[src/rtl/adc_arbiter.sv]
`default_nettype none
// ============================================================================
// Module   : adc_arbiter
// Brief    : Round-robin arbiter granting 4 requesters on-demand ADC
//            conversions by freezing the ADC control block on one channel.
//            Optional watchdog: define ADC_ARB_TIMEOUT_EN.
// Revision : 1.0
// ============================================================================
module adc_arbiter (
    input  logic        SCK,
    input  logic        POR,
    input  logic [3:0]  req,
    input  logic [11:0] req_ch,
    input  logic        adc_sample,
    input  logic [9:0]  adc_data,
    output logic        adc_freeze,
    output logic [2:0]  adc_fchannel,
    output logic [3:0]  gnt,
    output logic [3:0]  ack,
    output logic [9:0]  rdata,
    output logic        err,
    output logic        busy
);

    typedef enum logic [3:0] {
        S_IDLE = 4'b0001,
        S_ARM  = 4'b0010,
        S_CONV = 4'b0100,
        S_DONE = 4'b1000
    } state_t;

    state_t      r_state;
    logic [1:0]  r_last;
    logic [3:0]  r_gnt;
    logic [3:0]  r_ack;
    logic        r_freeze;
    logic [2:0]  r_fch;
    logic [9:0]  r_rdata;

    logic        w_found;
    logic [1:0]  w_win;
    logic [1:0]  w_idx;
    logic [2:0]  w_ch;
    logic        w_tmo;

    // Search from the requester after the last winner so the last winner is
    // considered last.
    always_comb begin
        w_found = 1'b0;
        w_win   = r_last;
        w_idx   = r_last;
        for (int k = 1; k <= 4; k++) begin
            w_idx = r_last + 2'(k);
            if (!w_found && req[w_idx]) begin
                w_found = 1'b1;
                w_win   = w_idx;
            end
        end
    end

    always_comb begin
        case (w_win)
            2'd0:    w_ch = req_ch[2:0];
            2'd1:    w_ch = req_ch[5:3];
            2'd2:    w_ch = req_ch[8:6];
            default: w_ch = req_ch[11:9];
        endcase
    end

`ifdef ADC_ARB_TIMEOUT_EN
    logic [7:0] r_wdog;
    logic       r_err;

    assign w_tmo = (r_wdog == 8'hFF);

    // Held at zero while idle, so it starts from zero on ARM entry.
    always_ff @(posedge SCK) begin
        if (!POR) begin
            r_wdog <= 8'h00;
        end else if (r_state == S_IDLE || adc_sample) begin
            r_wdog <= 8'h00;
        end else if (r_state == S_ARM || r_state == S_CONV) begin
            r_wdog <= r_wdog + 8'h01;
        end
    end

    always_ff @(posedge SCK) begin
        if (!POR) begin
            r_err <= 1'b0;
        end else begin
            r_err <= (r_state == S_ARM || r_state == S_CONV) && !adc_sample && w_tmo;
        end
    end

    assign err = r_err;
`else
    assign w_tmo = 1'b0;
    assign err   = 1'b0;
`endif

    always_ff @(posedge SCK) begin
        if (!POR) begin
            r_state  <= S_IDLE;
            r_last   <= 2'd3;
            r_gnt    <= 4'b0000;
            r_ack    <= 4'b0000;
            r_freeze <= 1'b0;
            r_fch    <= 3'd0;
            r_rdata  <= 10'd0;
        end else begin
            r_ack <= 4'b0000;
            case (r_state)
                S_IDLE: begin
                    if (w_found) begin
                        r_state  <= S_ARM;
                        r_gnt    <= 4'b0001 << w_win;
                        r_freeze <= 1'b1;
                        r_fch    <= w_ch;
                        r_last   <= w_win;
                    end
                end
                S_ARM: begin
                    if (adc_sample) begin
                        r_state <= S_CONV;
                    end else if (w_tmo) begin
                        r_state  <= S_DONE;
                        r_ack    <= r_gnt;
                        r_gnt    <= 4'b0000;
                        r_freeze <= 1'b0;
                    end
                end
                S_CONV: begin
                    if (adc_sample || w_tmo) begin
                        r_state  <= S_DONE;
                        r_ack    <= r_gnt;
                        r_gnt    <= 4'b0000;
                        r_freeze <= 1'b0;
                        if (adc_sample) begin
                            r_rdata <= adc_data;
                        end
                    end
                end
                S_DONE: begin
                    r_state <= S_IDLE;
                end
                default: begin
                    r_state <= S_IDLE;
                end
            endcase
        end
    end

    assign adc_freeze   = r_freeze;
    assign adc_fchannel = r_fch;
    assign gnt          = r_gnt;
    assign ack          = r_ack;
    assign rdata        = r_rdata;
    assign busy         = (r_state != S_IDLE);

endmodule
`default_nettype wire

[config.mk]
export PLATFORM = ihp-sg13g2
export DESIGN_NAME = adc_arbiter
export DESIGN_NICKNAME = d
export VERILOG_FILES = /design/src/rtl/adc_arbiter.sv
export SDC_FILE = /design/constraint.sdc
export NUM_CORES = 1
export LEC_CHECK = 0
export ABC_AREA = 1
export BUFFER_PORTS_ARGS = -buffer_cell sg13g2_buf_1
export CAP_MARGIN = 20
export CORE_ASPECT_RATIO = 1.4
export CORE_MARGIN = 18
export CORE_UTILIZATION = 35
export CTS_BUF_LIST = sg13g2_buf_4 sg13g2_buf_8
export DETAILED_ROUTE_END_ITERATION = 16
export PLACE_DENSITY = 0.66
export SYNTH_ARGS = -nofsm -noshare
export SYNTH_HDL_FRONTEND = slang
export SYNTH_SLANG_ARGS = --single-unit
[constraint.sdc]
create_clock -name SCK -period 2.95 [get_ports SCK]
set_input_delay 0.1475 -clock SCK [delete_from_list [all_inputs] [get_ports SCK]]
set_output_delay 0.1475 -clock SCK [all_outputs]
set_load 0.03 [all_outputs]
==> flow_summary.json, run 1 <==
{
  "fill_cells": 485,
  "synth_top_area_cell": "dfrbpq_1",
  "p_comb_share_pct": 39.6,
  "period_share_pct": 54.0,
  "drt_wl_total_um": 4950,
  "cts_buffers": 5,
  "fin_worst_skew_ps": 2.74,
  "critPathLaunchType": "register",
  "metal2Wirelength_um": 2940,
  "slew_headroom_pct": 89.1,
  "irDropWorstVdd_uv": 4570,
  "yosys-top-cells-area": "dfrbpq_1 50%, a21oi_1 8.2%, nand2_1 7.4%, nand3_1 5.6%, inv_1 4.7%",
  "worst_ep_arrival_time_ps": 1660,
  "ctsHtreeMaxLevel": 2,
  "n_antenna_cell": 0,
  "tightest_slew_ps": 274,
  "area_growth_pct": 21.3,
  "io_buffers": 51,
  "power.total_mw": 1.28,
  "crit_type": "register to register",
  "maxCapViolations": 0,
  "initial_core_util_pct": 36.3,
  "drc": 0,
  "antenna_found_initial": 0,
  "grt_pass1_vias": 1297,
  "status": "complete, no violations",
  "clock_path_buffers": 2,
  "maxUsedRoutingLayer": "Metal4",
  "num_vias": 1284,
  "drt-initial-drc-count": 63,
  "switching_power_mw": 0.435,
  "taps": 0,
  "syn-cell-area_mm2": 0.00276,
  "cts_setup_buffers": 0,
  "clock-sinks": 28,
  "die_width_um": 111,
  "p_sw_share_pct": 33.9,
  "mostFrequentLayoutCells": "57 x buf_1, 28 x nand2_1, 28 x dfrbpq_1, 28 x tiehi, 25 x a21oi_1",
  "ys_seq_area_share_pct": 49.7,
  "cts-resized-gates": 0,
  "worstSetupEndpointType": "register",
  "grt_setup_unrepaired": "false",
  "final_max_slew_viol_count": 0,
  "grt_overflow": 0,
  "dp_hpwl_um": 4270,
  "synth.distinct_cells": 27,
  "metal3_length_um": 1970,
  "power.leakage_nw": 274,
  "gp_congestion": 0.512,
  "chipHeight_um": 141,
  "cellPowerDensity_mw_per_mm2": 383,
  "metal4WireLength_um": 42,
  "hp-class": "primary input to register",
  "layout_commonest_cell": "buf_1",
  "critPathMaxFanout": 8,
  "antenna_left": 0,
  "tritoncts": "built",
  "drv_fanout": 0,
  "die_area_mm2": 0.0157,
  "dr.pass1.iters": 4,
  "drt-vias-per-instance": 4.76,
  "yosys.area.top_type_share_pct": 49.7,
  "root_buffer": "buf_4",
  "track_usage_pct": 4.51,
  "period_needed_ps": 1590,
  "core_mm2": 0.00759,
  "ys_ff_latch": 28,
  "layout-drive-gt1-share_pct": 5.93,
  "rows": 27,
  "grt_first_pass_wirelength_um": 7800,
  "avgSynthCellArea_um2": 14.7,
  "fmax_mhz": 628,
  "clockPowerShare_pct": 10.6,
  "insertion_delay_ps": 190,
  "wire_per_inst_um": 18.3,
  "setup_viol": 0,
  "seqPwrFrac_pct": 49.9,
  "nNetsFinal": 301,
  "synth_cells": 188,
  "grt_max_degree": 9,
  "holdBufCountCts": 0,
  "yosysWarningCount": 1,
  "crit_required_ps": 3020,
  "tns_ps": 0,
  "ioPinCount": 53,
  "clk_pin_slew_worst_paths_ps": 50,
  "p_int_mw": 0.847,
  "finalHoldViolCount": 0
}
final timing paths:
| path | startpoint | to | slack, ps | cells past startpoint |
|---|---|---|---|---|
| setup reg to reg | r_last[0]$_SDFFE_PN1P_ | adc_fchannel[1]$_SDFFE_PN0P_ | 1360 | 11 |
| hold / removal | adc_data[3] | rdata[3]$_SDFFE_PN0P_ | 150 | 3 |
| setup / recovery | r_last[0]$_SDFFE_PN1P_ | adc_fchannel[1]$_SDFFE_PN0P_ | 1360 | 11 |
| hold reg to reg | rdata[6]$_SDFFE_PN0P_ | rdata[6]$_SDFFE_PN0P_ | 290 | 2 |
power by group through the flow:
| stage | Sequential [mW] | Combinational [mW] | Clock [mW] |
|---|---|---|---|
| final | 0.639 | 0.507 | 0.136 |
| after global routing | 0.645 | 0.571 | 0.159 |
| after CTS | 0.639 | 0.512 | 0.144 |
| after detailed placement | 0.646 | 0.509 | 0 |
| after global placement | 0.646 | 0.506 | 0 |
| after floorplan | 0.674 | 0.398 | 0 |
per-layer routing:
layer | up-vias | global-route usage, %
Metal5 | - | 0
Metal4 | 0 | 0
Metal3 | 6 | 6.52
Metal2 | 518 | 12.3
Metal1 | 760 | -
metrics by stage:
| step | std cells | hold slack (ps) | utilization [%] | worst slack, ps | cell area, um^2 |
|---|---|---|---|---|---|
| final | 270 | 153 | 44.0 | 1360 | 3340 |
| after global routing | 270 | 144 | 44.0 | 1150 | 3340 |
| after CTS | 270 | 143 | 44.0 | 1350 | 3340 |
| after detailed placement | 265 | 278 | 43.1 | 1380 | 3270 |
| after global placement | 265 | 273 | 43.1 | 1440 | 3270 |
| after floorplan | 215 | 235 | - | 1730 | 2950 |
cells in the mapped netlist, drive strengths merged:
library cell,instances
nand3,17
nor2b,7
nor3,3
a22oi,1
nand3b,1
a21oi,26
xor2,1
inv,26
xnor2,3
buf,7
tielo,1
tiehi,1
nand2b,2
and2,4
nand4,2
o21ai,12
dfrbpq,28
nand2,33
nor2,13
logic make-up after synthesis:
kind of cell / share of synthesized area [%]
and+or+nand+nor: 25.4
buffers and inverters: 9.14
other: 0.526
AOI/OAI and AO/OA: 13.1
DFF: 49.7
xor gates and xnor gates: 2.11
state kept, by name, indices dropped and copies added (netlist names):
name	cells
adc_fchannel	3
rdata	10
adc_freeze	1
r_state	4
r_last	2
gnt	4
ack	4
worst max-delay path, cell delays in order (launching register included):
cell,delay (ps)
dfrbpq_1,340
nand2_1,140
nand2_2,80
nand2_1,70
nand2_2,60
inv_1,50
nand2_1,60
nand3_1,260
nor2_1,180
a21oi_1,100
nor2b_1,90
nor2b_1,50
final cells by class:
type                       count  area (um^2)  area share (%)
multi-input combinational    125         1120            33.5
timing repair buffer          57          414            12.4
sequential                    28         1370            41.0
inverter                      26          156            4.67
clock buffer                   5         72.6            2.17
tie                           29          210            6.29
(Power assumes the default switching activity.)
==> inputs of run 2 (changes only) <==
--- a/config.mk
+++ b/config.mk
@@ -13,7 +13,7 @@
 export CORE_UTILIZATION = 35
 export CTS_BUF_LIST = sg13g2_buf_4 sg13g2_buf_8
 export DETAILED_ROUTE_END_ITERATION = 16
-export PLACE_DENSITY = 0.66
+export PLACE_DENSITY = 0.68
 export SYNTH_ARGS = -nofsm -noshare
 export SYNTH_HDL_FRONTEND = slang
 export SYNTH_SLANG_ARGS = --single-unit
==> constraint.sdc (replaced) <==
create_clock -name SCK -period 1.3 [get_ports SCK]
set_input_delay 0.065 -clock SCK [delete_from_list [all_inputs] [get_ports SCK]]
set_output_delay 0.065 -clock SCK [all_outputs]
set_load 0.03 [all_outputs]
==> flow_summary.json, run 2 (synthesis gave the netlist of run 1 again) <==
{
  "status": "complete, but fails checks",
  "violations": "negative setup slack",
  "worst_ep_arrival_time_ps": 1440,
  "taps": 0,
  "clock-sinks": 28,
  "clockPowerShare_pct": 8.8,
  "cp.buffers_inverters": 4,
  "initial_core_util_pct": 36.3,
  "io_buffers": 51,
  "dp_cells": 277,
  "path_depth": 13,
  "drv_fanout": 0,
  "layout_commonest_cell": "buf_1",
  "crit_slowest_cell": "dfrbpq_1",
  "track_usage_pct": 5.05,
  "root_buffer": "buf_4",
  "grt_max_degree": 9,
  "min_path_cells": 3,
  "clock_path_buffers": 2,
  "grt_first_pass_wirelength_um": 8650,
  "cts_buffers": 5,
  "grt_pass1_vias": 1427,
  "crit_required_ps": 1380,
  "rows": 27,
  "seqPwrFrac_pct": 40.6,
  "critPathMaxFanout": 8,
  "largest_reg_flops": 10,
  "fin_worst_skew_ps": 3.41,
  "tightest_slew_ps": 208,
  "drt-initial-drc-count": 83,
  "power.leakage_nw": 260,
  "drt_wl_total_um": 5730,
  "tritoncts": "built",
  "drc": 0,
  "power.total_mw": 3.53,
  "final_max_slew_viol_count": 0,
  "period_share_pct": 105,
  "n_antenna_cell": 0,
  "irDropWorstVdd_uv": 20400,
  "num_vias": 1471,
  "insertion_delay_ps": 190,
  "crit_type": "register to register",
  "dp_hpwl_um": 4540,
  "tns_ps": -125,
  "die_area_mm2": 0.0157,
  "fmax_mhz": 736,
  "clk_pin_slew_worst_paths_ps": 50,
  "grt_setup_unrepaired": "true",
  "cellPowerDensity_mw_per_mm2": 962,
  "ioPinCount": 53,
  "setup_viol": 3,
  "maxCapViolations": 0,
  "worstSetupEndpointType": "register",
  "rr_worst_depth": 13,
  "slew_headroom_pct": 91.7,
  "antenna_found_initial": 0,
  "dr.pass1.iters": 4,
  "p_int_mw": 2.33,
  "cpMostUsedCell": "nand2_2",
  "wire_per_inst_um": 19.4,
  "hp-class": "primary input to register",
  "nNetsFinal": 327,
  "critPathLaunchType": "register",
  "period_needed_ps": 1360,
  "grt_overflow": 0,
  "drt-vias-per-instance": 4.97,
  "p_comb_share_pct": 50.6,
  "p_sw_share_pct": 33.8,
  "crit_chain": "buf_8, inv_8, nand2_2, nand2_2, nor2_2, inv_2, a21oi_2, xnor2_1, buf_2, nor3_2, nor2_1, nor2b_2, nor2b_1",
  "switching_power_mw": 1.19,
  "cpPeakStageDelay_ps": 200,
  "gp_congestion": 0.495,
  "finalNonFillerCells": 296,
  "antenna_left": 0,
  "finalHoldViolCount": 0,
  "area_growth_pct": 33.0,
  "ctsHtreeMaxLevel": 2,
  "die_width_um": 111,
  "core_mm2": 0.00759,
  "chipHeight_um": 141,
  "mostFrequentLayoutCells": "74 x buf_1, 28 x tiehi, 27 x dfrbpq_1, 25 x nand2_1, 24 x a21oi_1",
  "layout-drive-gt1-share_pct": 12.5,
  "setup_ws_ps": -58.8,
  "critical-path-top-delay-family": "simple AND/OR/NAND/NOR gates"
}
## run 2: cell count changes in the layout (fill, tap and decap cells not counted), moves of 2 or more
cell / delta
buf_4: +2
buf_2: +3
buf_1: +17
nand2_1: -3
nor2b_2: +2
nor2_1: -3
nor2b_1: -2
nand2_2: +3
nor2_2: +3
buf_8: +4
## run 2: power by group through the flow
stage	Clock [mW]	Sequential [mW]	Combinational, mW
final	0.312	1.43	1.78
after global placement	0	1.44	1.31
after floorplan	0	1.53	0.902
after detailed placement	0	1.45	1.33
after global routing	0.360	1.44	1.96
after CTS	0.329	1.43	1.51
## run 2: per-stage QoR
stage	hold WS, ps	instance area (um^2)	setup WS (ps)	utilization, %
finish	73.6	3670	-58.8	48.3
global route	60.9	3670	-161	48.3
CTS	69.0	3560	-2.32	46.9
detailed placement	278	3380	-36.4	44.5
global placement	268	3380	-13.9	44.5
floorplan	152	2950	75.3	-
## run 2: per-layer routing
metal | vias to the layer above | wire, um | global-route usage (%)
Metal1 | 817 | - | -
Metal2 | 632 | 3430 | 14.1
Metal3 | 22 | 2130 | 6.98
Metal4 | 0 | 173 | 0.124
Metal5 | - | 0 | 0
## run 2: worst paths after layout
check / start / endpoint / slack [ps]
setup / recovery: r_last[0]$_SDFFE_PN1P_ / adc_fchannel[0]$_SDFFE_PN0P_ / -60
setup reg to reg: r_last[0]$_SDFFE_PN1P_ / adc_fchannel[0]$_SDFFE_PN0P_ / -60
hold reg to reg: rdata[8]$_SDFFE_PN0P_ / rdata[8]$_SDFFE_PN0P_ / 290
hold / removal: adc_data[2] / rdata[2]$_SDFFE_PN0P_ / 70
## run 2: what timing repair did
action,4_1_cts,5_1_grt
pin swaps,4,9
hold buffers,0,0
gates resized for setup,9,11
setup endpoints to repair,3,12
endpoints found under the hold margin,0,0
setup buffers,9,7
## run 2: layout make-up
| type | instances | area (um^2) |
|---|---|---|
| Sequential cell | 28 | 1370 |
| Fill cell | 474 | 3930 |
| Timing Repair Buffer | 83 | 688 |
| Multi-Input combinational cell | 125 | 1160 |
| Inverter | 26 | 161 |
| Tie cell | 29 | 210 |
| Clock buffer | 5 | 72.6 |
## run 2: worst min-delay path: cells and delay by family
kind / cells / cell delay [ps]
AOI/OAI and AO/OA: 2 / 120
buffers and inverters: 1 / 50
==> inputs of run 3 (changes only) <==
--- a/config.mk
+++ b/config.mk
@@ -5,7 +5,6 @@
 export SDC_FILE = /design/constraint.sdc
 export NUM_CORES = 1
 export LEC_CHECK = 0
-export ABC_AREA = 1
 export BUFFER_PORTS_ARGS = -buffer_cell sg13g2_buf_1
 export CAP_MARGIN = 20
 export CORE_ASPECT_RATIO = 1.4
@@ -13,7 +12,7 @@
 export CORE_UTILIZATION = 35
 export CTS_BUF_LIST = sg13g2_buf_4 sg13g2_buf_8
 export DETAILED_ROUTE_END_ITERATION = 16
-export PLACE_DENSITY = 0.68
+export PLACE_DENSITY = 0.69
 export SYNTH_ARGS = -nofsm -noshare
 export SYNTH_HDL_FRONTEND = slang
 export SYNTH_SLANG_ARGS = --single-unit
==> flow_summary.json, run 3 <==
{
  "p_int_mw": 1.54,
  "ioPinCount": 53,
  "fill_cells": 450,
  "drc": 0,
  "core_mm2": 0.00712,
  "root_buffer": "buf_4",
  "finalNonFillerCells": 255,
  "hp-class": "primary input to register",
  "rr_worst_depth": 7,
  "ys_ff_latch": 28,
  "min_path_cells": 3,
  "hold_end": "rdata[5]$_SDFFE_PN0P_",
  "ys_top_cells_by_count": "28 x dfrbpq_1, 24 x nand2_1, 21 x o21ai_1, 20 x a21oi_1, 10 x a22oi_1",
  "clk_pin_slew_worst_paths_ps": 50,
  "avgSynthCellArea_um2": 15.7,
  "crit_type": "register to register",
  "setup_viol": 0,
  "fin_worst_skew_ps": 5.16,
  "drt_wl_total_um": 5340,
  "power.leakage_nw": 249,
  "finalHoldViolCount": 0,
  "grt_first_pass_wirelength_um": 8500,
  "antenna_found_initial": 0,
  "clock_path_buffers": 2,
  "crit_slowest_cell": "dfrbpq_1",
  "io_buffers": 51,
  "nNetsFinal": 286,
  "grt_max_degree": 9,
  "dp_cells": 248,
  "ys_seq_area_share_pct": 52.5,
  "crit_required_ps": 1360,
  "layout-drive-gt1-share_pct": 4.31,
  "period_share_pct": 91.9,
  "critPathLaunchType": "register",
  "synth.distinct_cells": 27,
  "yosysWarningCount": 1,
  "die_width_um": 109,
  "worst_ep_arrival_time_ps": 1250,
  "metal3_length_um": 2140,
  "maxCapViolations": 0,
  "worstSetupEndpointType": "register",
  "cellPowerDensity_mw_per_mm2": 611,
  "grt_overflow": 0,
  "syn-cell-area_mm2": 0.00261,
  "track_usage_pct": 5.04,
  "yosys.area.top_type_share_pct": 52.5,
  "r2r_slack_ps": 110,
  "clockPowerShare_pct": 15.3,
  "holdWs_ps": 38.7,
  "p_sw_share_pct": 23.2,
  "layout_commonest_cell": "buf_1",
  "synth_top_area_cell": "dfrbpq_1",
  "crit_start": "r_state[0]$_SDFFE_PN1P_",
  "seqPwrFrac_pct": 64.4,
  "synthFlopType": "dfrbpq_1",
  "taps": 0,
  "dr.pass1.iters": 4,
  "irDropWorstVdd_uv": 5140,
  "r2r-start": "r_state[0]$_SDFFE_PN1P_",
  "mostFrequentLayoutCells": "62 x buf_1, 28 x dfrbpq_1, 28 x tiehi, 24 x nand2_1, 21 x o21ai_1",
  "n_antenna_cell": 0,
  "drv_fanout": 0,
  "dp_hpwl_um": 4420,
  "r2r-end": "adc_fchannel[1]$_SDFFE_PN0P_",
  "initial_core_util_pct": 36.7,
  "switching_power_mw": 0.467,
  "holdBufCountCts": 0,
  "synth_most_common_cell": "dfrbpq_1",
  "cts_buffers": 5,
  "largest_reg_flops": 10,
  "insertion_delay_ps": 190,
  "fmax_mhz": 837,
  "drt-vias-per-instance": 5.30,
  "rows": 26,
  "area_growth_pct": 25.8,
  "period_needed_ps": 1190,
  "tightest_slew_ps": 268,
  "grt_pass1_vias": 1367,
  "die_area_mm2": 0.0151,
  "cp.buffers_inverters": 2,
  "critPathMaxFanout": 7,
  "crit_chain": "nor2b_2, nand3_1, buf_2, buf_1, nand2_1, nand4_1, a22oi_1",
  "utilization_pct": 46.2,
  "status": "complete, no violations",
  "clock-sinks": 28,
  "metal4WireLength_um": 92,
  "place_area_mm2": 0.00319,
  "fin_area_mm2": 0.00329,
  "cpPeakStageDelay_ps": 200,
  "yosys-top-cells-area": "dfrbpq_1 52%, o21ai_1 7.3%, a21oi_1 6.9%, nand2_1 6.7%, a22oi_1 4.1%",
  "gp_congestion": 0.511,
  "drt-initial-drc-count": 61,
  "tritoncts": "built",
  "wire_per_inst_um": 21.0,
  "ctsHtreeMaxLevel": 2,
  "chipHeight_um": 138,
  "critical-path-top-delay-family": "simple AND/OR/NAND/NOR gates",
  "num_vias": 1351,
  "hold_path_startpoint": "adc_data[5]",
  "p_comb_share_pct": 20.4,
  "metal2Wirelength_um": 3110,
  "synth_cells": 167,
  "slew_headroom_pct": 89.3,
  "antenna_left": 0,
  "final_max_slew_viol_count": 0
}
## run 3: cell count changes after synthesis, moves of 4 or more
cell	change
nor2b_1	-4
nor2_1	-7
inv_1	-15
a21oi_1	-5
nand2_1	-4
a22oi_1	+9
nand2_2	-5
nand4_1	+4
o21ai_1	+9
nand3_1	-15
## run 3: timing repair
| action | 4_1_cts | 5_1_grt |
|---|---|---|
| endpoints found under the setup margin | 0 | 5 |
| setup buffers | 0 | 2 |
| gates resized for setup | 0 | 1 |
## run 3: area by class of cell
type / count / area [um^2] / share of cell area [%]
tie cells: 29 / 210 / 6.40
flip-flops and latches: 28 / 1370 / 41.7
inverters: 9 / 49.0 / 1.49
clock buffers: 5 / 72.6 / 2.21
multi-input cells: 119 / 1100 / 33.5
repair buffers: 65 / 483 / 14.7
## run 3: tightest hold or removal path, delay by kind of cell
| kind | cells | cell delay [ps] |
|---|---|---|
| AOI/OAI and AO/OA | 1 | 50 |
| buffers and inverters | 1 | 50 |
| and+or+nand+nor | 1 | 30 |
## run 3: how the worst max path moves through the flow
stage                                        end  slack (ps)  cells past startpoint
detailed placement  adc_fchannel[1]$_SDFFE_PN0P_         110                      7
floorplan                    gnt[2]$_SDFFE_PN0P_         280                      6
global placement    adc_fchannel[0]$_SDFFE_PN0P_         140                      7
global route        adc_fchannel[1]$_SDFFE_PN0P_          -1                      7
finish              adc_fchannel[1]$_SDFFE_PN0P_         110                      7
CTS                 adc_fchannel[1]$_SDFFE_PN0P_          80                      7
## run 3: power by group through the flow
stage / Sequential [mW] / Combinational [mW] / Clock (mW)
finish: 1.29 / 0.409 / 0.307
global route: 1.30 / 0.455 / 0.352
CTS: 1.29 / 0.394 / 0.320
detailed placement: 1.31 / 0.392 / 0
global placement: 1.31 / 0.390 / 0
floorplan: 1.35 / 0.237 / 0
## run 3: metrics by stage
| step | setup WS [ps] | setup TNS (ps) | power, mW |
|---|---|---|---|
| after floorplan | 285 | 0 | 1.59 |
| after global placement | 144 | 0 | 1.70 |
| after CTS | 82.1 | 0 | 2.01 |
| after detailed placement | 105 | 0 | 1.70 |
| final | 105 | 0 | 2.01 |
| after global routing | -1.40 | -1.40 | 2.11 |
## run 3: per-layer routing
layer | part of all wire, % | GRT usage [%] | vias to the layer above
Metal1 | - | - | 750
Metal2 | 58 | 14.1 | 574
Metal3 | 40 | 7.05 | 27
Metal4 | 1.7 | 0 | 0
Metal5 | 0 | 0 | -
## run 3: kinds of logic after synthesis
group           after synthesis  share of synthesized area (%)
compound gates               54                           19.9
simple gates                 65                           22.3
flops                        28                           52.5
other cells                   2                          0.555
buf+inv                      18                           4.79
